File: config.mk
export PLATFORM = ihp-sg13g2
export DESIGN_NAME = angle_reducer
export DESIGN_NICKNAME = d
export VERILOG_FILES = /design/src/rtl/angle_reducer_pkg.sv /design/src/rtl/angle_reducer.sv
export SDC_FILE = /design/constraint.sdc
export NUM_CORES = 1
export LEC_CHECK = 0
export CORE_UTILIZATION = 64
export CTS_CLUSTER_SIZE = 8
export DETAILED_ROUTE_END_ITERATION = 10
export DONT_BUFFER_PORTS = 1
export HOLD_SLACK_MARGIN = 0.05
export MAX_ROUTING_LAYER = Metal4
export PLACE_DENSITY = 0.84
export SYNTH_ARGS = -nofsm -noshare
export SYNTH_HDL_FRONTEND = slang
export SYNTH_SLANG_ARGS = --single-unit
export TNS_END_PERCENT = 30
File: constraint.sdc
create_clock -name clock -period 2.7 [get_ports clock]
set_input_delay 0.27 -clock clock [delete_from_list [all_inputs] [get_ports clock]]
set_output_delay 0.27 -clock clock [all_outputs]
set_load 0.02 [all_outputs]
File: src/rtl/angle_reducer_pkg.sv
// angle_reducer_pkg: shared constants and FSM state encoding for the
// angle reducer. Angles are fixed point with FXP_SHIFT fractional bits
// (Q8.23 on the raw input side).
package angle_reducer_pkg;

    localparam int FXP_SHIFT = 23;

    localparam int unsigned PI      = 32'd26353589;
    localparam int unsigned TWO_PI  = 32'd52707178;
    localparam int unsigned HALF_PI = 32'd13176794;

    typedef enum logic [2:0] {
        IDLE,
        ABS,
        MOD,
        FOLD_PI,
        FOLD_HALF,
        ISSUE
    } state_t;

endpackage

File: src/rtl/angle_reducer.sv
// angle_reducer: reduces a signed Q8.23 angle to [0, PI/2] (+1 lsb) for a
// downstream cosine stage, plus a flag telling that stage to negate its
// result. Pipeline: |x| -> x mod 2*PI (6 shifted conditional subtracts)
// -> fold about PI -> fold about PI/2 -> issue.
//
// Ports:
//   clock      rising-edge clock
//   reset      asynchronous, active-high reset
//   in_valid   in_angle is valid (taken only while in_ready)
//   in_ready   idle, can accept a new angle
//   in_angle   raw angle, Q8.23 signed
//   start      level request to cosine stage, held until cos_ready
//   cos_ready  cosine stage acknowledge (only looked at while start is high)
//   regAngle   reduced angle, Q1.23, stable while start is high
//   neg_flag   cosine result must be negated, stable while start is high
//   quadrant   {fold about PI taken, fold about PI/2 taken}; present only
//              when ANGLE_RED_QUAD_EN is defined
module angle_reducer
    import angle_reducer_pkg::*;
#(
    parameter int W  = 24,
    parameter int IW = 32
) (
    input  logic          clock,
    input  logic          reset,
    input  logic          in_valid,
    output logic          in_ready,
    input  logic [IW-1:0] in_angle,
    output logic          start,
    input  logic          cos_ready,
    output logic [W-1:0]  regAngle,
    output logic          neg_flag
`ifdef ANGLE_RED_QUAD_EN
    ,
    output logic [1:0]    quadrant
`endif
);

    localparam int XW = IW + 1;

    localparam logic [IW:0] PI_X      = XW'(PI);
    localparam logic [IW:0] TWO_PI_X  = XW'(TWO_PI);
    localparam logic [IW:0] HALF_PI_X = XW'(HALF_PI);

    // Most negative input has no positive twin; clamp it to the max positive.
    localparam logic [IW-1:0] MOST_NEG = {1'b1, {(IW-1){1'b0}}};
    localparam logic [IW:0]   SAT_POS  = {2'b00, {(IW-1){1'b1}}};

    state_t        state;
    logic [IW:0]   x;
    logic [2:0]    k;
    logic [IW-1:0] x_neg;

    function automatic logic [IW:0] cond_sub(input logic [IW:0] a, input logic [IW:0] b);
        return (a >= b) ? (a - b) : a;
    endfunction

    assign in_ready = (state == IDLE);
    assign x_neg    = -x[IW-1:0];

    always_ff @(posedge clock or posedge reset) begin
        if (reset) begin
            state    <= IDLE;
            x        <= '0;
            k        <= '0;
            start    <= 1'b0;
            regAngle <= '0;
            neg_flag <= 1'b0;
`ifdef ANGLE_RED_QUAD_EN
            quadrant <= 2'b00;
`endif
        end else begin
            case (state)
                IDLE: begin
                    if (in_valid) begin
                        x     <= {1'b0, in_angle};
                        state <= ABS;
                    end
                end
                ABS: begin
                    if (x[IW-1]) begin
                        x <= (x[IW-1:0] == MOST_NEG) ? SAT_POS : {1'b0, x_neg};
                    end
                    k     <= 3'd5;
                    state <= MOD;
                end
                MOD: begin
                    // Restoring-division style: subtract 2*PI*2^k where it fits,
                    // leaving x mod 2*PI after k reaches 0.
                    x <= cond_sub(x, TWO_PI_X << k);
                    if (k == 3'd0) state <= FOLD_PI;
                    else           k     <= k - 3'd1;
                end
                FOLD_PI: begin
                    if (x >= PI_X) x <= TWO_PI_X - x;
`ifdef ANGLE_RED_QUAD_EN
                    quadrant[1] <= (x >= PI_X);
`endif
                    state <= FOLD_HALF;
                end
                FOLD_HALF: begin
                    if (x >= HALF_PI_X) begin
                        x        <= PI_X - x;
                        neg_flag <= 1'b1;
                    end else begin
                        neg_flag <= 1'b0;
                    end
`ifdef ANGLE_RED_QUAD_EN
                    quadrant[0] <= (x >= HALF_PI_X);
`endif
                    state <= ISSUE;
                end
                ISSUE: begin
                    // First ISSUE cycle registers the request; cos_ready is
                    // only honoured once start is actually visible.
                    if (!start) begin
                        start    <= 1'b1;
                        regAngle <= x[W-1:0];
                    end else if (cos_ready) begin
                        start <= 1'b0;
                        state <= IDLE;
                    end
                end
                default: state <= IDLE;
            endcase
        end
    end

endmodule

==> results of run 1 <==
-- kinds of logic (layout without fill, tap and decap cells) --
group / Yosys count / after routing
flops: 65 / 65
compound gates: 502 / 502
xor+xnor: 68 / 68
simple gates: 572 / 572
buf+inv: 221 / 323
mux: 17 / 17
-- flip-flops by register name, indices dropped and copies added, names as in the netlist --
register  flops
k             3
neg_flag      1
regAngle     24
start         1
state         3
x            33
-- worst max-delay path: stages (launching register included) --
cell             delay, ns
sg13g2_dfrbpq_1       0.24
sg13g2_buf_1          0.20
sg13g2_nor2b_1        0.38
sg13g2_a221oi_1       0.19
sg13g2_or3_1          0.18
sg13g2_a22oi_1        0.16
sg13g2_a221oi_1       0.24
sg13g2_or4_1          0.25
sg13g2_a22oi_1        0.18
sg13g2_mux2_1         0.15
sg13g2_nand3_1        0.14
sg13g2_or4_1          0.19
sg13g2_nand4_1        0.04
-- how the worst max path moves through the flow --
stage	to	slack, ns	depth (start not counted)
3_5_place_dp	x[26]	0.21	12
5_1_grt	x[30]	0.01	18
4_1_cts	x[26]	0.18	12
2_1_floorplan	x[26]	0.68	14
6_report	x[26]	0.02	12
3_3_place_gp	x[26]	0.29	12
-- layer usage --
metal / vias up / track usage [%] / part of all wire (%)
Metal1: 5353 / - / -
Metal2: 5395 / 40.3 / 39
Metal3: 1288 / 25.7 / 45
Metal4: 0 / 1.59 / 15
Metal5: - / - / 0
-- synthesized netlist by cell type, types with 13 or more instances --
library cell	count	area share, %
sg13g2_o21ai_1	212	12
sg13g2_nand2_1	160	7.0
sg13g2_a21oi_1	129	7.1
sg13g2_nor2_1	126	5.5
sg13g2_buf_1	112	4.9
sg13g2_a221oi_1	69	6.1
sg13g2_dfrbpq_1	65	19
sg13g2_xnor2_1	62	5.5
sg13g2_a22oi_1	52	3.4
sg13g2_inv_1	47	1.6
sg13g2_nor3_1	46	2.5
sg13g2_nand3_1	44	2.4
sg13g2_a21o_1	40	3.1
sg13g2_nor2b_1	32	1.8
sg13g2_nand2b_1	31	1.7
sg13g2_and2_1	29	1.6
sg13g2_buf_2	28	1.5
sg13g2_buf_4	25	2.2
sg13g2_nor4_1	21	1.4
sg13g2_or2_1	20	1.1
sg13g2_mux2_1	17	1.9
sg13g2_nand4_1	13	0.86
-- metrics by stage --
step,cells,util [%]
6_report,1547,69.2
5_1_grt,1547,69.2
4_1_cts,1542,69.0
3_5_place_dp,1510,65.8
3_3_place_gp,1510,65.8
2_1_floorplan,1445,-
-- area by class of cell --
type                    count  area share, %
clock buffers              17           4.27
clock inverters            15          0.465
inverters                  49           1.56
multi-input cells        1159           65.2
flip-flops and latches     65           18.1
repair buffers            242           10.4
-- layout by cell type (no fill, tap or decap), types with 17 or more instances in the layout --
cell type / synthesis / routed
sg13g2_nor2b_1: 32 / 32
sg13g2_o21ai_1: 212 / 212
sg13g2_a21o_1: 40 / 40
sg13g2_a22oi_1: 52 / 52
sg13g2_a21oi_1: 129 / 129
sg13g2_nor2_1: 126 / 126
sg13g2_nand3_1: 44 / 44
sg13g2_buf_1: 112 / 218
sg13g2_and2_1: 29 / 29
sg13g2_mux2_1: 17 / 17
sg13g2_buf_2: 28 / 22
sg13g2_nand2b_1: 31 / 31
sg13g2_or2_1: 20 / 20
sg13g2_nor3_1: 46 / 46
sg13g2_a221oi_1: 69 / 69
sg13g2_inv_1: 47 / 62
sg13g2_nor4_1: 21 / 21
sg13g2_dfrbpq_1: 65 / 65
sg13g2_xnor2_1: 62 / 62
sg13g2_nand2_1: 160 / 160
-- repair_timing --
item / CTS / global route
resized for setup: 0 / 0
endpoints found under the setup margin: 0 / 1
setup buffers: 0 / 5
==> summary.txt, run 1 <==
Routing
  – Post-detailed-route count of antenna-violating nets: 0
  – Sum of routed wire segments on Metal2: roughly 19 mm
  – Detailed-route via count: between 10000 and 15000
  – Average wire per cell in the routed design: about 31 µm
  – First-pass iteration count of the detailed router: 5
  – DRC violation total after the first TritonRoute iteration: about 1600
  – Remaining design rule violation count: 0
  – Routed wire length: approximately 48 mm
  – Metal3 Wirelength: approximately 22 mm
  – Vias per std cell: 7.78
  – Metal4 wire length: between 7 and 8 mm

Place
  – Routability cong.: 0.725
  – HPWL reported at the end of detailed placement: around 38 mm
  – Placement Setup Slack: approximately 0.21 ns
  – Post-detailed-placement cell area: around 0.017 mm²
  – Number of buffers inserted by port buffering: 0

Yosys
  – Syn Inst Count: about 1400
  – Portion of the post-synthesis area used by sequential elements: approximately a fifth
  – Total number of yosys warnings: 1
  – Xor/xnor share of the synthesized area: between 5 and 6%
  – Netlist cell types: 34
  – Mean area per synthesized cell: roughly 11 µm²
  – Portion of netlist area occupied by mux cells: under 10%
  – Synth Net Count: approximately 1500
  – Fraction of the mapped netlist area in simple logic gates: between 30% and 40%
  – Combinational family with the most area after synthesis: compound AO/OA/AOI/OAI gates
  – Post-Syn Area: approximately 0.017 mm²
  – Share of the synthesized area in compound gates (AO/OA/AOI/OAI): approximately 31%
  – Synth Register Bits: 65
  – Dominant synthesized flop cell: sg13g2_dfrbpq_1

Clock network
  – Clock network latency to the later pin of the worst-skew pair: 0.31 ns
  – Clk sink count: 65
  – Clock tree from TritonCTS: built
  – H-Tree Level Count: 4
  – Maximum clock path buffer count: 2
  – Clock buffers created by TritonCTS: 17
  – Number of buffers added to fix hold violations after cts: 0
  – Root buffer cell: sg13g2_buf_8
  – Clock-pin transition on the worst setup and hold timing paths: about 0.03 ns

Worst setup path
  – End of the worst register-to-register path: x[26]
  – Critical path data required time: 2.89 ns
  – Length in cells of the worst reg-to-reg path: 12
  – Endpoint arrival time on the critical path: roughly 2.9 ns
  – Crit Path Category: reg2reg
  – Reg-to-Reg Start: k[0]
  – Start point of the critical path: k[0]
  – Startpoint class of the critical path: flop
  – Highest net fanout along the worst path: 8
  – Worst-case register-to-register setup slack: about 0.023 ns
  – CP Capture Type: flop

Floorplanning
  – Die Height: ~200 µm
  – Initial core utilization: approximately two thirds
  – Core region area: between 0.02 and 0.03 mm²
  – Top-Level Pins: between 60 and 70
  – Row count: 42
  – Floorplan die width: about 200 µm
  – Die outline area: ~0.038 mm²
  – Total number of tap cells: 0

STA
  – Worst clock skew: roughly 0.012 ns
  – F_max: around 0.37 GHz
  – Transition at the pin with the smallest max-transition slack: 0.694 ns
  – Normalized max-slew margin: 72.3%
  – Time the worst path needs with I/O delays and setup: approximately 2.7 ns
  – # setup viols final: 0
  – Min Hold Slack: roughly 0.12 ns
  – Fin crit share: 99.2%
  – Final hold violation count: 0
  – Fin Setup TNS: 0 ns
  – Final setup margin: 0.0228 ns
  – Setup repair after global routing missed its margin: no
  – Pins over their fanout limit: 1
  – Final max-slew violation count: 0

GRT
  – Global Route Usage Sum: between 20% and 30%
  – First-pass GRT wire length: 74.1 mm
  – GRT overflow: 0
  – Largest net degree at the start of global routing: 17
  – Antenna violations before repair: 0
  – Via count of the first global-routing pass: around 11000

Status
  – Result of the run: finished with violations
  – Violations in the final reports: max-fanout violations

Layout
  – Filler instances: about 1300
  – Growth of design area from synthesis to finish: 6.40%
  – Multi-input gate area in the final layout: ~0.011 mm²
  – Share of post-route cells with drive strength above 1: 3.49%
  – Antenna cell count: 0
  – Post-route cell area: between 0.015 and 0.02 mm²
  – Combined flip-flop and latch cell area: roughly 0.0032 mm²
  – Net total in the final layout: about 1600

Run
  – Max-cap violations: 0

Min path
  – Sink of the worst hold path: start
  – Hold Startpoint: cos_ready
  – Hold Crit Class: in2reg
  – Worst hold path depth: 2
Power of run 1 is left out: the tool's default activity adds up to more than one toggle a clock period on the data nets, which glitch-free logic cannot reach.
==> run 2: changes to the inputs <==
Settings changed: BUFFER_PORTS_ARGS set to -buffer_cell sg13g2_buf_4, DONT_BUFFER_PORTS 1 to not set, PLACE_DENSITY 0.84 to 0.81.
==> run 2 against run 1 <==
Net effect: the flow still finishes with violations (max-fanout violations); cell area up 4.9%; worst hold slack gained 0.085 ns; maximum frequency up 3.6%; global-route usage up 0.18 points; non-clock buffer count up 56; utilization rose by 3.4 points; worst setup slack improved by 0.092 ns; critical endpoint unchanged.
==> summary.txt, run 2 (synthesis gave the netlist of run 1 again) <==
Pwr
  – LEAKAGE: ~530 nW
  – Switching portion of total power: 50.4%
  – Share of power burned in registers: between 20% and 30%
  – Power consumption: approximately 12 mW
  – Switching power total: about 6 mW
  – Int Pwr: ~5.9 mW
  – Clock network fraction of total power: about 11%
  – Proportion of power drawn by combinational gates: slightly below 70%
  – Peak supply drop: approximately 11000 µV
  – Cell area power density: 642 mW/mm²

STA
  – Final max-slew violation count: 0 (unchanged)
  – Time the worst path needs with I/O delays and setup: 2.59 ns (was 2.68 ns)
  – Min Hold Slack: 0.207 ns (was 0.122 ns)
  – # setup viols final: 0 (unchanged)
  – Fin crit share: 95.7% (was 99.2%)
  – F_max: 0.387 GHz (was 0.374 GHz)
  – Normalized max-slew margin: 75.3% (was 72.3%)
  – Setup repair after global routing missed its margin: yes (was no)
  – Transition at the pin with the smallest max-transition slack: 0.620 ns (was 0.694 ns)
  – Fin Setup TNS: 0 ns (unchanged)
  – Final hold violation count: 0 (unchanged)
  – Worst clock skew: 0.0126 ns (was 0.0115 ns)
  – Pins over their fanout limit: 1 (unchanged)

Clock network
  – Number of buffers added to fix hold violations after cts: 0 (unchanged)
  – Maximum clock path buffer count: 2 (unchanged)
  – Clock-pin transition on the worst setup and hold timing paths: 0.03 ns (about the same)
  – Clock buffers created by TritonCTS: 17 (unchanged)
  – H-Tree Level Count: 4 (unchanged)
  – Root buffer cell: sg13g2_buf_8 (unchanged)
  – Clock tree from TritonCTS: built (unchanged)
  – Clock network latency to the later pin of the worst-skew pair: 0.31 ns (about the same)
  – Quantity of gates resized following cts: 0 (unchanged)
  – Clk sink count: 65 (unchanged)

Layout
  – Antenna cell count: 0 (unchanged)
  – Net total in the final layout: 1626 (was 1570)
  – Growth of design area from synthesis to finish: 11.6% (was 6.40%)
  – Largest register FFs: 33 (unchanged)
  – Highest-count cells in the layout ignoring fill and taps: sg13g2_buf_1, sg13g2_o21ai_1, sg13g2_nand2_1 (unchanged)
  – Post-route cell area: 0.0184 mm² (was 0.0176 mm²)
  – Share of post-route cells with drive strength above 1: 6.74% (was 3.49%)
  – Largest regs: x: 33 flops, regAngle: 24 flops (unchanged)
  – Register containing the most flip-flops in the final layout: x (unchanged)
  – Most common library cell in the layout ignoring fill and taps: sg13g2_buf_1 (unchanged)
  – Util after Layout: 72.6% (was 69.2%)

Worst setup path
  – Start point of the critical path: k[0] (unchanged)
  – End of the worst register-to-register path: x[26] (unchanged)
  – CP Capture Type: flop (unchanged)
  – Critical path data required time: 2.88 ns (was 2.89 ns)
  – Reg-to-Reg Start: k[0] (unchanged)
  – Highest net fanout along the worst path: 8 (unchanged)
  – Crit Path Category: reg2reg (unchanged)
  – Endpoint arrival time on the critical path: 2.77 ns (was 2.87 ns)
  – Startpoint class of the critical path: flop (unchanged)
  – Worst-case register-to-register setup slack: 0.11 ns (was 0.02 ns)
  – Length in cells of the worst reg-to-reg path: 13 (was 12)

Min path
  – Sink of the worst hold path: start (unchanged)
  – Worst hold path depth: 3 (was 2)
  – Hold Startpoint: cos_ready (unchanged)
  – Hold Crit Class: in2reg (unchanged)

Routing
  – First-pass iteration count of the detailed router: 5 (unchanged)
  – Remaining design rule violation count: 0 (unchanged)
  – Detailed-route via count: 11918 (was 12036)
  – Post-detailed-route count of antenna-violating nets: 0 (unchanged)
  – Vias per std cell: 7.43 (was 7.78)
  – Average wire per cell in the routed design: 30.4 µm (was 31.2 µm)
  – Routed wire length: 48.7 mm (was 48.3 mm)
  – DRC violation total after the first TritonRoute iteration: 1387 (was 1557)

Floorplanning
  – Die Height: 196 µm (unchanged)
  – Core region area: 0.0254 mm² (unchanged)
  – Top-Level Pins: 63 (unchanged)
  – Row count: 42 (unchanged)
  – Initial core utilization: 65.0% (unchanged)
  – Die outline area: 0.0382 mm² (unchanged)
  – Floorplan die width: 196 µm (unchanged)
  – Total number of tap cells: 0 (unchanged)

Status
  – Result of the run: finished with violations (unchanged)
  – Violations in the final reports: max-fanout violations (unchanged)

GRT
  – First-pass GRT wire length: 74.4 mm (was 74.1 mm)
  – Global Route Usage Sum: 23.0% (was 22.8%)
  – Largest net degree at the start of global routing: 17 (unchanged)
  – GRT overflow: 0 (unchanged)
  – Antenna violations before repair: 0 (unchanged)
  – Via count of the first global-routing pass: 11066 (was 10760)

Place
  – Post-detailed-placement cell area: 0.0176 mm² (was 0.0167 mm²)
  – Number of buffers inserted by port buffering: 62 (was 0)
  – HPWL reported at the end of detailed placement: 38.4 mm (was 38.1 mm)
  – Routability cong.: 0.735 (was 0.725)

Run
  – Max-cap violations: 0 (unchanged)
run 2: layout make-up:
cell class              count  area, µm²
clock buffers              17        749
flip-flops and latches     65       3180
fillers                  1327       6950
multi-input cells        1159      11400
clock inverters            15       81.6
repair buffers            298       2690
inverters                  49        274
run 2: timing repair:
| action | CTS | global route |
|---|---|---|
| hold endpoints to repair | 0 | 0 |
| setup buffers | 0 | 1 |
| setup endpoints to repair | 0 | 5 |
run 2: per-layer routing:
layer	wire length, µm	vias up	track usage, %
Metal5	0	-	-
Metal1	-	5464	-
Metal2	19400	5352	38.3
Metal4	6610	0	1.83
Metal3	22600	1102	27.5
run 2: power by group through the flow:
stage	logic, mW	registers [mW]	clock network, mW
final	8.12	2.39	1.31
after global routing	8.70	2.43	1.37
after CTS	7.79	2.38	1.32
after detailed placement	7.72	2.39	0
after global placement	7.58	2.38	0
after floorplan	5.79	2.23	0
run 2: metrics by stage:
stage | worst slack (ns) | std cells
detailed placement | 0.186 | 1570
global placement | 0.299 | 1570
floorplan | 0.677 | 1445
CTS | 0.180 | 1602
global route | -0.0128 | 1603
finish | 0.115 | 1603
run 2: worst max-delay path by stage:
stage,to,slack (ns),cells past startpoint
finish,x[26],0.11,13
global route,x[26],-0.01,13
CTS,x[13],0.18,14
detailed placement,x[10],0.19,14
global placement,x[13],0.30,15
floorplan,x[26],0.68,14
run 2: worst max-delay path, stage by stage, from the launching register on:
cell             delay (ns)
sg13g2_dfrbpq_1        0.22
sg13g2_buf_8           0.10
sg13g2_buf_1           0.13
sg13g2_buf_1           0.16
sg13g2_nor3_1          0.12
sg13g2_a221oi_1        0.11
sg13g2_or4_1           0.32
sg13g2_a221oi_1        0.40
sg13g2_or4_1           0.21
sg13g2_a22oi_1         0.13
sg13g2_mux2_1          0.17
sg13g2_nand3_1         0.15
sg13g2_or4_1           0.20
sg13g2_nand4_1         0.05
(Power assumes the default switching activity.)
